[config.mk]
export PLATFORM = ihp-sg13g2
export DESIGN_NAME = sram_access_ctrl
export DESIGN_NICKNAME = d
export VERILOG_FILES = /design/src/rtl/sram_access_ctrl.sv
export SDC_FILE = /design/constraint.sdc
export NUM_CORES = 1
export LEC_CHECK = 0
export BUFFER_PORTS_ARGS = -buffer_cell sg13g2_buf_2
export CORE_MARGIN = 25
export CORE_UTILIZATION = 35
export DETAILED_ROUTE_END_ITERATION = 8
export SYNTH_ARGS = -nofsm -noshare
export SYNTH_HDL_FRONTEND = slang
export SYNTH_SLANG_ARGS = --single-unit
[constraint.sdc]
create_clock -name clk -period 0.8 [get_ports clk]
set_input_delay 0.2 -clock clk [delete_from_list [all_inputs] [get_ports clk]]
set_output_delay 0.2 -clock clk [all_outputs]
set_load 0.01 [all_outputs]
[src/rtl/sram_access_ctrl.sv]
// Access sequencer for a row-organised 6T SRAM array: precharge, word line, write/sense, recovery.
// Optional write-verify read-back is enabled by defining SRAM_CTRL_WRITE_VERIFY_EN.
module sram_access_ctrl #(
  parameter int ADDR_W  = 3,
  parameter int DATA_W  = 8,
  parameter int PRE_CYC = 1,
  parameter int WL_CYC  = 2
) (
  input  logic                     clk,
  input  logic                     rst,
  input  logic                     req,
  output logic                     rdy,
  input  logic                     we,
  input  logic [ADDR_W-1:0]        addr,
  input  logic [DATA_W-1:0]        wdata,
  output logic                     ack,
  output logic [DATA_W-1:0]        rdata,
  output logic                     err,
  output logic                     pre,
  output logic [(1<<ADDR_W)-1:0]   wl,
  output logic                     wen,
  output logic [DATA_W-1:0]        bl_drv,
  output logic                     sae,
  input  logic [DATA_W-1:0]        sa_out
);

  localparam int ROWS    = 1 << ADDR_W;
  localparam int CNT_MAX = (PRE_CYC > WL_CYC) ? PRE_CYC : WL_CYC;
  localparam int CNT_W   = (CNT_MAX > 1) ? $clog2(CNT_MAX) : 1;
  localparam logic [CNT_W-1:0] PRE_LAST = CNT_W'(PRE_CYC - 1);
  localparam logic [CNT_W-1:0] WL_LAST  = CNT_W'(WL_CYC - 1);

  typedef enum logic [2:0] {
    IDLE,
    PRECH,
    WLON,
    SENSE,
    RECOV
`ifdef SRAM_CTRL_WRITE_VERIFY_EN
    ,
    VPRE,
    VWL,
    VSENSE
`endif
  } state_t;

  state_t              state_q, state_d;
  logic [CNT_W-1:0]    cnt_q, cnt_d;
  logic [ADDR_W-1:0]   row_q, row_d;
  logic                we_q, we_d;
  logic [DATA_W-1:0]   wdata_q, wdata_d;

  logic                accept;
  logic                rdy_d, ack_d, err_d, pre_d, wen_d, sae_d;
  logic [ROWS-1:0]     wl_d;
  logic [DATA_W-1:0]   bl_drv_d, rdata_d;
  logic                wl_phase;

  // Outputs are computed from the next state so every array control comes straight off a flop.
  always_comb begin
    accept   = req & rdy;
    state_d  = state_q;
    cnt_d    = cnt_q + CNT_W'(1);
    row_d    = row_q;
    we_d     = we_q;
    wdata_d  = wdata_q;
    rdata_d  = rdata;
    err_d    = 1'b0;

    if (accept) begin
      row_d   = addr;
      we_d    = we;
      wdata_d = wdata;
    end

    case (state_q)
      IDLE: begin
        cnt_d = '0;
        if (accept) state_d = PRECH;
      end
      PRECH: begin
        if (cnt_q == PRE_LAST) begin
          state_d = WLON;
          cnt_d   = '0;
        end
      end
      WLON: begin
        if (cnt_q == WL_LAST) begin
          cnt_d = '0;
          if (!we_q) begin
            state_d = SENSE;
          end else begin
`ifdef SRAM_CTRL_WRITE_VERIFY_EN
            state_d = VPRE;
`else
            state_d = RECOV;
`endif
          end
        end
      end
      SENSE: begin
        state_d = RECOV;
        cnt_d   = '0;
        rdata_d = sa_out;
      end
`ifdef SRAM_CTRL_WRITE_VERIFY_EN
      VPRE: begin
        if (cnt_q == PRE_LAST) begin
          state_d = VWL;
          cnt_d   = '0;
        end
      end
      VWL: begin
        if (cnt_q == WL_LAST) begin
          state_d = VSENSE;
          cnt_d   = '0;
        end
      end
      VSENSE: begin
        state_d = RECOV;
        cnt_d   = '0;
        err_d   = (sa_out != wdata_q);
      end
`endif
      RECOV: begin
        cnt_d   = '0;
        state_d = accept ? PRECH : IDLE;
      end
      default: begin
        state_d = IDLE;
        cnt_d   = '0;
      end
    endcase

    wl_phase = (state_d == WLON) || (state_d == SENSE);
    pre_d    = (state_d == PRECH);
    sae_d    = (state_d == SENSE);
`ifdef SRAM_CTRL_WRITE_VERIFY_EN
    wl_phase = wl_phase || (state_d == VWL) || (state_d == VSENSE);
    pre_d    = pre_d || (state_d == VPRE);
    sae_d    = sae_d || (state_d == VSENSE);
`endif
    wl_d     = wl_phase ? (ROWS'(1) << row_d) : '0;
    wen_d    = (state_d == WLON) && we_d;
    bl_drv_d = wen_d ? wdata_d : '0;
    ack_d    = (state_d == RECOV);
    rdy_d    = (state_d == IDLE) || (state_d == RECOV);
  end

  always_ff @(posedge clk) begin
    if (rst) begin
      state_q <= IDLE;
      cnt_q   <= '0;
      row_q   <= '0;
      we_q    <= 1'b0;
      wdata_q <= '0;
      rdy     <= 1'b1;
      ack     <= 1'b0;
      err     <= 1'b0;
      rdata   <= '0;
      pre     <= 1'b0;
      wl      <= '0;
      wen     <= 1'b0;
      bl_drv  <= '0;
      sae     <= 1'b0;
    end else begin
      state_q <= state_d;
      cnt_q   <= cnt_d;
      row_q   <= row_d;
      we_q    <= we_d;
      wdata_q <= wdata_d;
      rdy     <= rdy_d;
      ack     <= ack_d;
      err     <= err_d;
      rdata   <= rdata_d;
      pre     <= pre_d;
      wl      <= wl_d;
      wen     <= wen_d;
      bl_drv  <= bl_drv_d;
      sae     <= sae_d;
    end
  end

endmodule

==> results, run 1 <==
- The detailed-route DRC error count is 0.
- VDD sags by at most 7843 uV.
- The data required time at the worst endpoint is 0.91 ns.
- After global routing, the most crowded layer is Metal2.
- The number of max-fanout violations in the final report was 0.
- The post-synthesis instance area is 3573 sq um.
- The slowest stage of the critical path belongs to the cell dfrbpq_2.
- After clock tree synthesis, the clock-pin slew on the worst setup and hold paths is 0.04 ns.
- The share of total power dissipated in the clock network is 21.0%.
- The CTS buffer count is 9.
- Dividing the detail-routed wire length by the instance count gives 21.70 microns.
- Global routing consumed, on the Metal2 layer, 10.94% of the routing resources.
- The final number of max-transition violations is 0.
- The number of port buffers is 51.
- Across the run, the number of max-cap violations was 0.
- During I/O placement, the number of pins put on the boundary was 53.
- Derived from the worst setup path, the maximum achievable clock frequency is 1.172 GHz.
- The height of the chip is 151.0 microns.
- The Metal4 demand-to-capacity share in global routing is 0%.
- Relative to the synthesized area, the layout overhead comes to 37.63%.
- The final critical delay including setup and external delays is 0.8535 ns.
- The clock reaches the later pin of the worst-skew pair after 0.23 ns.
- The number of inserted filler cells in the final layout is 580.
- The final hold violation count is 0.
- Together, buffers and inverters on the worst path number 1.
- Setup violations remaining at the end of the flow were counted as 25.
- The number of rows created at floorplan is 26.
- The first routing iteration left 63 violations.
- The number of hold buffers added after CTS was 0.
- Walking the worst path, the cells encountered are nor2b_1, o21ai_1, buf_4, a21oi_1.
- The number of distinct standard cells referenced by the synthesized netlist is 26.
- After global routing the overflow that remains totals 0.
- The instance count of the mapped netlist is 182.
- The first global-routing pass estimated 10.44 mm of wire.
- Entering global routing, the biggest net connects 9 pins.
- Net switching is 17.24% of the power.
- The routed wire length on Metal3 is 2.976 mm.
- Global routing consumed, on the Metal3 layer, 6.893% of the routing resources.
- Power spread over the standard cell area amounts to 941.1 nW/um^2.
- The cell area after layout is 4917 sq um.
- The worst setup path is launched from a flip-flop.
- Leaving out fill and tap cells, the most frequent cell in the layout is buf_2.
- The post-layout worst setup margin is -0.05353 ns.
- The number of nets in the final layout is 333.
- The multi-input combinational cells in the finished layout cover a total of 1359 sq um.
- The number of levels in the clock H-tree is 3.
- Summing all flip-flop and latch instances after layout gives 2165 sq um.
- The critical path arrival is 0.97 ns.
- The number of well taps is 0.
- The analysis attributes to cell leakage a power of 0.3317 uW.
- After detailed routing, the number of vias per cell comes to 4.803.
- The number of warning messages in the yosys log is 1.
- The post-place instance area is 4543 sq um.
- Leaving out fill and tap cells, the most frequent cells in the layout are buf_2, tiehi, dfrbpq_1.
- The post-synthesis sequential area ratio is 60.34%.
- The CTS sink count is 44.
- The root buffer cell is buf_4.
- The post-layout total power is 4627 uW.
- The share of power burned in combinational logic is 11.6%.
- The final cycle utilization of the critical path is 106.7%.
- The start-to-end type of the worst setup path is reg2reg.
- The worst min-delay path category is in2reg.
- The routability congestion estimate from global placement is 0.4770.
- Setup repair after global routing could not meet its margin everywhere.
- The length of routed wiring on Metal2 is 3.780 mm.
- The number of buffers on the longest clock path is 2.
- STA classifies the critical path endpoint as a flip-flop.
- The die covers 22,810 sq um.
- The number of antenna violations at the first check in global routing came to 0.
- The run finished, with violations left.
- The worst clock skew is 0.003857 ns.
- The number of antenna cells inserted is 0.
- The total length of routed Metal4 wires is 79 microns.
- The pre-CTS worst setup slack is -0.09392 ns.
- In the synthesized netlist the dominant register cell turns out to be dfrbpq_1.
- Once detailed placement completed, the half-perimeter wirelength came to 5.333 mm.
- The die width is 151.0 microns.
- The internal power of the cells is 3829 uW.
- The tightest slew margin relative to the limit is 90.62%.
- The number of global-route vias before repair is 1,651.
- Once detail routing completed, the nets flagged for antenna violations numbered 0.
- Of the total power, registers draw 67.4%.
- Grouping stages by cell kind, the critical path spends the most delay in compound AO/OA/AOI/OAI gates.
- The worst-margin pin slew is 0.2351 ns.
- The checks that failed: setup timing.
- The area of the placeable core is 9859 sq um.
- The peak per-stage delay on the critical path is 0.22 ns.
- For this run, the detailed router's first-pass iteration total came to 4.
- The synthesized design contains 44 register bits.
- The routed layout has 1,513 vias.
- In this run the worst path has a maximum fanout of 6.
- The overall global routing resource usage is 4.342%.
- Dividing the synthesized area by the synthesized cell count gives 19.63 sq um.
- The final wirelength is 6.837 mm.
- In this run the power spent charging and discharging nets is 797.6 uW.
- The initial standard-cell utilization of the core is 36.23%.
- Of the cells placed in the final design, the portion with a size suffix greater than 1 is 32.06%.
- TritonCTS built the clock tree.
flip-flops by register name, summed over array words and instances, names as in the netlist, 2 cells and up:
signal   flops
bl_drv       8
rdata        8
row_q        3
state_q      2
wdata_q      8
wl           8
per-layer routing:
layer   vias to the layer above  share of wire [%]
Metal2                      623                 55
Metal4                        0                1.2
Metal1                      874                  -
Metal3                       16                 44
Metal5                        -                  0
worst paths after layout:
kind | from | to | slack [ns] | cells after the start
max | state_q[1] | bl_drv[7] | -0.05 | 4
min | wdata[0] | wdata_q[0] | 0.14 | 3
max reg2reg | state_q[1] | bl_drv[7] | -0.05 | 4
min reg2reg | wdata_q[5] | wdata_q[5] | 0.30 | 2
logic make-up after synthesis:
logic type / after synthesis / share of synthesized area [%]
compound gates: 26 / 7.008
buf+inv: 15 / 3.504
other cells: 2 / 0.4063
mux: 13 / 6.602
simple gates: 82 / 22.14
flops: 44 / 60.34
synth_stat cells, drive strengths merged, types with 3 or more instances:
| master | number | area (sq um) |
|---|---|---|
| nand3 | 16 | 145.2 |
| a21oi | 21 | 190.5 |
| dfrbpq | 44 | 2156 |
| nand3b | 4 | 50.80 |
| mux2 | 13 | 235.9 |
| nor2b | 12 | 108.9 |
| buf | 13 | 114.3 |
| a21o | 3 | 39.92 |
| or2 | 5 | 45.36 |
| nand2b | 6 | 54.43 |
| nand2 | 23 | 170.6 |
| nor4 | 9 | 152.4 |
power groups by stage:
stage	clock network, uW	logic, uW	registers (uW)
5_1_grt	1130	592	3120
6_report	972	537	3120
3_5_place_dp	0	457	3150
4_1_cts	1020	477	3110
3_3_place_gp	0	455	3150
2_1_floorplan	0	269	3160
cell type report:
type,instances,area share (%)
Sequential cell,44,44.02
Clock inverter,4,0.4428
Timing Repair Buffer,87,17.93
Multi-Input combinational cell,121,27.64
Clock buffer,12,3.100
Tie cell,45,6.642
Inverter,2,0.2214
stage by stage:
| stage | TNS [ns] | hold WS [ns] | utilization [%] | std cells |
|---|---|---|---|---|
| 5_1_grt | -2.428 | 0.1214 | 49.87 | 315 |
| 2_1_floorplan | -0.009673 | 0.2779 | - | 225 |
| 3_3_place_gp | -1.334 | 0.2889 | 46.08 | 293 |
| 4_1_cts | -0.4489 | 0.1316 | 48.42 | 313 |
| 3_5_place_dp | -1.509 | 0.2930 | 46.08 | 293 |
| 6_report | -0.6800 | 0.1397 | 49.87 | 315 |
worst reg2reg max path, stage delays in order, from the launching register on:
cell and delay, ns:
dfrbpq_2 0.22, nor2b_1 0.09, o21ai_1 0.21, buf_4 0.18, a21oi_1 0.04
timing repair:
| item | CTS | global route |
|---|---|---|
| setup buffers | 4 | 4 |
| resized for setup | 6 | 19 |
| setup endpoints to repair | 30 | 37 |
| pin swaps | 7 | 3 |
| gates cloned | 0 | 0 |
Power figures use the tool's default switching activity.
==> inputs of run 2 (changes only) <==
Settings changed: ABC_AREA from default to 1.
==> results, run 2 <==
- The post-layout total power is 4750 uW.
- The worst hold path passes through 3 cells.
- The path with the worst hold slack has its endpoint at rdata[2].
- The most common cell in the synthesized netlist is dfrbpq_1.
- The global-route wire length before repair is 8.956 mm.
- The sum of overflow across all layers after global routing is 0.
- After routing the design area is 4627 sq um.
- The top cell types in the final layout, fill and taps aside, are buf_2, tiehi, dfrbpq_1.
- Sorting the synthesized cells by area gives the leading types as dfrbpq_1, o21ai_1, nor2_1.
- The area of the die is 21,070 sq um.
- The CTS sink count is 44.
- The switching share of total power is 17.44%.
- The post-synthesis area per instance is 18.87 sq um.
- The internal power of the cells is 3921 uW.
- The number of well taps is 0.
- The critical path is of the reg2reg type.
- The number of global-route vias before repair is 1,389.
- Dividing the detail-routed via count by the number of cells gives 4.276.
- The number of top-level pins is 53.
- The critical path starts at state_q[1].
- The number of violations of the max-capacitance limit is 0.
- The capturing element type of the critical path is a flip-flop.
- The clock insertion delay at the later pin of the skew report is 0.22 ns.
- The share of synthesized area in the top cell type comes to 68.00%.
- The H-tree generated during clock tree synthesis spans 3 levels.
- The final cycle utilization of the critical path is 110.8%.
- Entering global routing, the biggest net connects 9 pins.
- The number of buffers on the longest clock path is 2.
- Across all register-to-register paths, the minimum setup slack is -0.09 ns.
- The startpoint identified for the worst hold timing path is sa_out[2].
- The path class of the tightest hold or removal check is in2reg.
- At the end of routability-driven placement, the weighted congestion stood at 0.4999.
- The clock arrives with 0.003980 ns of skew.
- After layout, the minimum clock period comes to 0.8863 ns.
- After synthesis, the most frequently instantiated cells are dfrbpq_1, nor2_1, o21ai_1.
- After detailed routing, the wire length on Metal2 is 3.472 mm.
- The total leakage power is 0.2683 uW.
- The routed via count is 1,334.
- The worst-case reg-to-reg path depth is 8.
- The routed design has 6.136 mm of wire.
- The data required time at the worst endpoint is 0.90 ns.
- Headroom to the max-slew limit came out at 92.54%.
- The placed wire-length estimate is 4.543 mm.
- Counting flops and latches in the post-synthesis netlist gives 44.
- The final number of max-transition violations is 0.
- The die width is 145.2 microns.
- The number of distinct standard cells referenced by the synthesized netlist is 21.
- Sequential elements use 68.00% of the synthesized area.
- The initial standard-cell utilization of the core is 36.95%.
- In this run the remaining antenna-violating nets after routing total 0.
- The worst-margin pin slew is 0.1869 ns.
- The final reports fail on setup timing.
- TritonCTS built the clock tree.
- The area added between synthesis and finish is 45.96%.
- Wire segments on Metal4 add up to 34 microns in the final route.
- The number of max-fanout violations in the final report is 0.
- The largest area contributor in the synthesized netlist is dfrbpq_1.
- Of the total power, combinational logic draws 13.9%.
- The startpoint class of the critical path is a flip-flop.
- The maximum fanout along the worst path is 8.
- The maximum operating frequency is 1.128 GHz.
- Row generation in the floorplan step produced 24 rows.
- The library cell used most frequently in the layout, excluding fill and tap cells, is buf_2.
- The post-synthesis instance area is 3170 sq um.
- The floorplan step defined a core boundary enclosing 8578 sq um.
- Clock-pin slew was measured on the worst setup and hold paths at 0.05 ns.
- The number of setup violations in the final report is 38.
- For this run, the leading register cell type out of synthesis is dfrbpq_1.
- The root buffer cell is buf_4.
- The final hold violation count is 0.
- VDD sags by at most 6548 uV.
- The part of the total power dissipated in the clock network is 19.0%.
- 0 antenna diodes ended up in the layout.
- The number of antenna violations at the first check in global routing was 0.
- The post-place instance area is 4166 sq um.
- Excluding fillers, the count of instances in the completed layout stands at 312.
- The share of total power dissipated in sequential elements is 67.1%.
- The run finished, with violations left.
- Data on the critical path arrives at its endpoint at 0.99 ns.
- After technology mapping, the gate count stands at 168.
- TritonCTS created 9 clock buffers.
- Setup repair after global routing could not meet its margin everywhere.
- Adding up every negative setup slack in the final design gives -2.044 ns.
- The routed wire length on Metal3 is 2.628 mm.
- For this design the ratio of total power to cell area is 1027 nW/um^2.
- The height of the chip is 145.2 microns.
- Port buffering added 51 buffers.
- For this run, the number of Yosys warnings is 1.
- After detailed routing, the average wire length per cell comes to 19.67 microns.
- The first detailed-routing pass ran for 4 iterations.
- The post-layout worst setup margin is -0.08629 ns.
- The startpoint identified for the worst register-to-register timing path is state_q[1].
- After detailed placement, the design holds a cell count of 288.
- In the final layout, the share of cells above drive strength 1 is 33.97%.
- The endpoint identified for the worst register-to-register timing path is bl_drv[7].
- The starting DRC count in detailed routing is 49.
- For this run, the total global-route usage over all layers was measured as 3.936%.
- The layout has 514 filler cells.
- At the end of the flow, the number of nets in the layout was 333.
- The detailed-route DRC error count is 0.
- The power dissipated by switching net loads is 828.3 uW.
==> run 2: cells by family (layout without fill, tap and decap cells) <==
| family | Yosys count | count (layout) | synth area share, % |
|---|---|---|---|
| other | 2 | 45 | 0.4579 |
| and+or+nand+nor | 67 | 67 | 17.92 |
| AOI/OAI and AO/OA | 28 | 28 | 8.014 |
| DFF | 44 | 44 | 68.00 |
| buffers and inverters | 27 | 128 | 5.610 |
==> run 2: how the worst max path moves through the flow <==
stage / to
3_3_place_gp: wl[5]
3_5_place_dp: wl[3]
5_1_grt: bl_drv[1]
4_1_cts: wl[0]
6_report: bl_drv[7]
2_1_floorplan: wl[2]
==> run 2: metrics by stage <==
stage               util [%]  worst slack [ns]  hold slack (ns)
floorplan                  -          -0.07074           0.2559
global placement       48.56           -0.1433           0.3112
detailed placement     48.56           -0.1728           0.3118
CTS                    52.45          -0.07649           0.1236
global route           53.93           -0.1775           0.1130
finish                 53.93          -0.08629           0.1341
==> run 2: what timing repair did <==
action	in CTS	in global routing
endpoints found under the setup margin	33	43
pin swaps	9	11
endpoints found under the hold margin	0	0
resized for setup	22	18
hold buffers	0	0
setup buffers	11	6
==> run 2: layout make-up <==
type                       count  area [sq um]  share of cell area [%]
clock buffer                   9         130.6                   2.824
clock inverter                 4         21.77                  0.4706
inverter                      22         141.5                   3.059
multi-input combinational     95         890.9                   19.25
sequential                    44          2163                   46.74
tie                           45         326.6                   7.059
timing repair buffer          93         952.6                   20.59
==> run 2: power groups by stage <==
stage                     Combinational, uW  Clock, uW  Sequential (uW)
final                                   659        903             3190
after global routing                    727       1030             3190
after CTS                               572        952             3190
after detailed placement                507          0             3220
after global placement                  501          0             3220
after floorplan                         296          0             3230
==> run 2: per-layer routing <==
layer,track usage [%],up-vias,share of wire (%)
Metal2,9.844,523,57
Metal5,0,-,0
Metal4,0,0,0.55
Metal3,6.292,10,43
Metal1,-,801,-
==> run 2: worst max-delay path, cell delays in order (launching register included) <==
cell	delay, ns
dfrbpq_2	0.20
inv_4	0.03
buf_1	0.07
nand3_1	0.11
nand2_2	0.08
nand2_2	0.06
nor2_2	0.08
inv_4	0.08
nor2_2	0.05
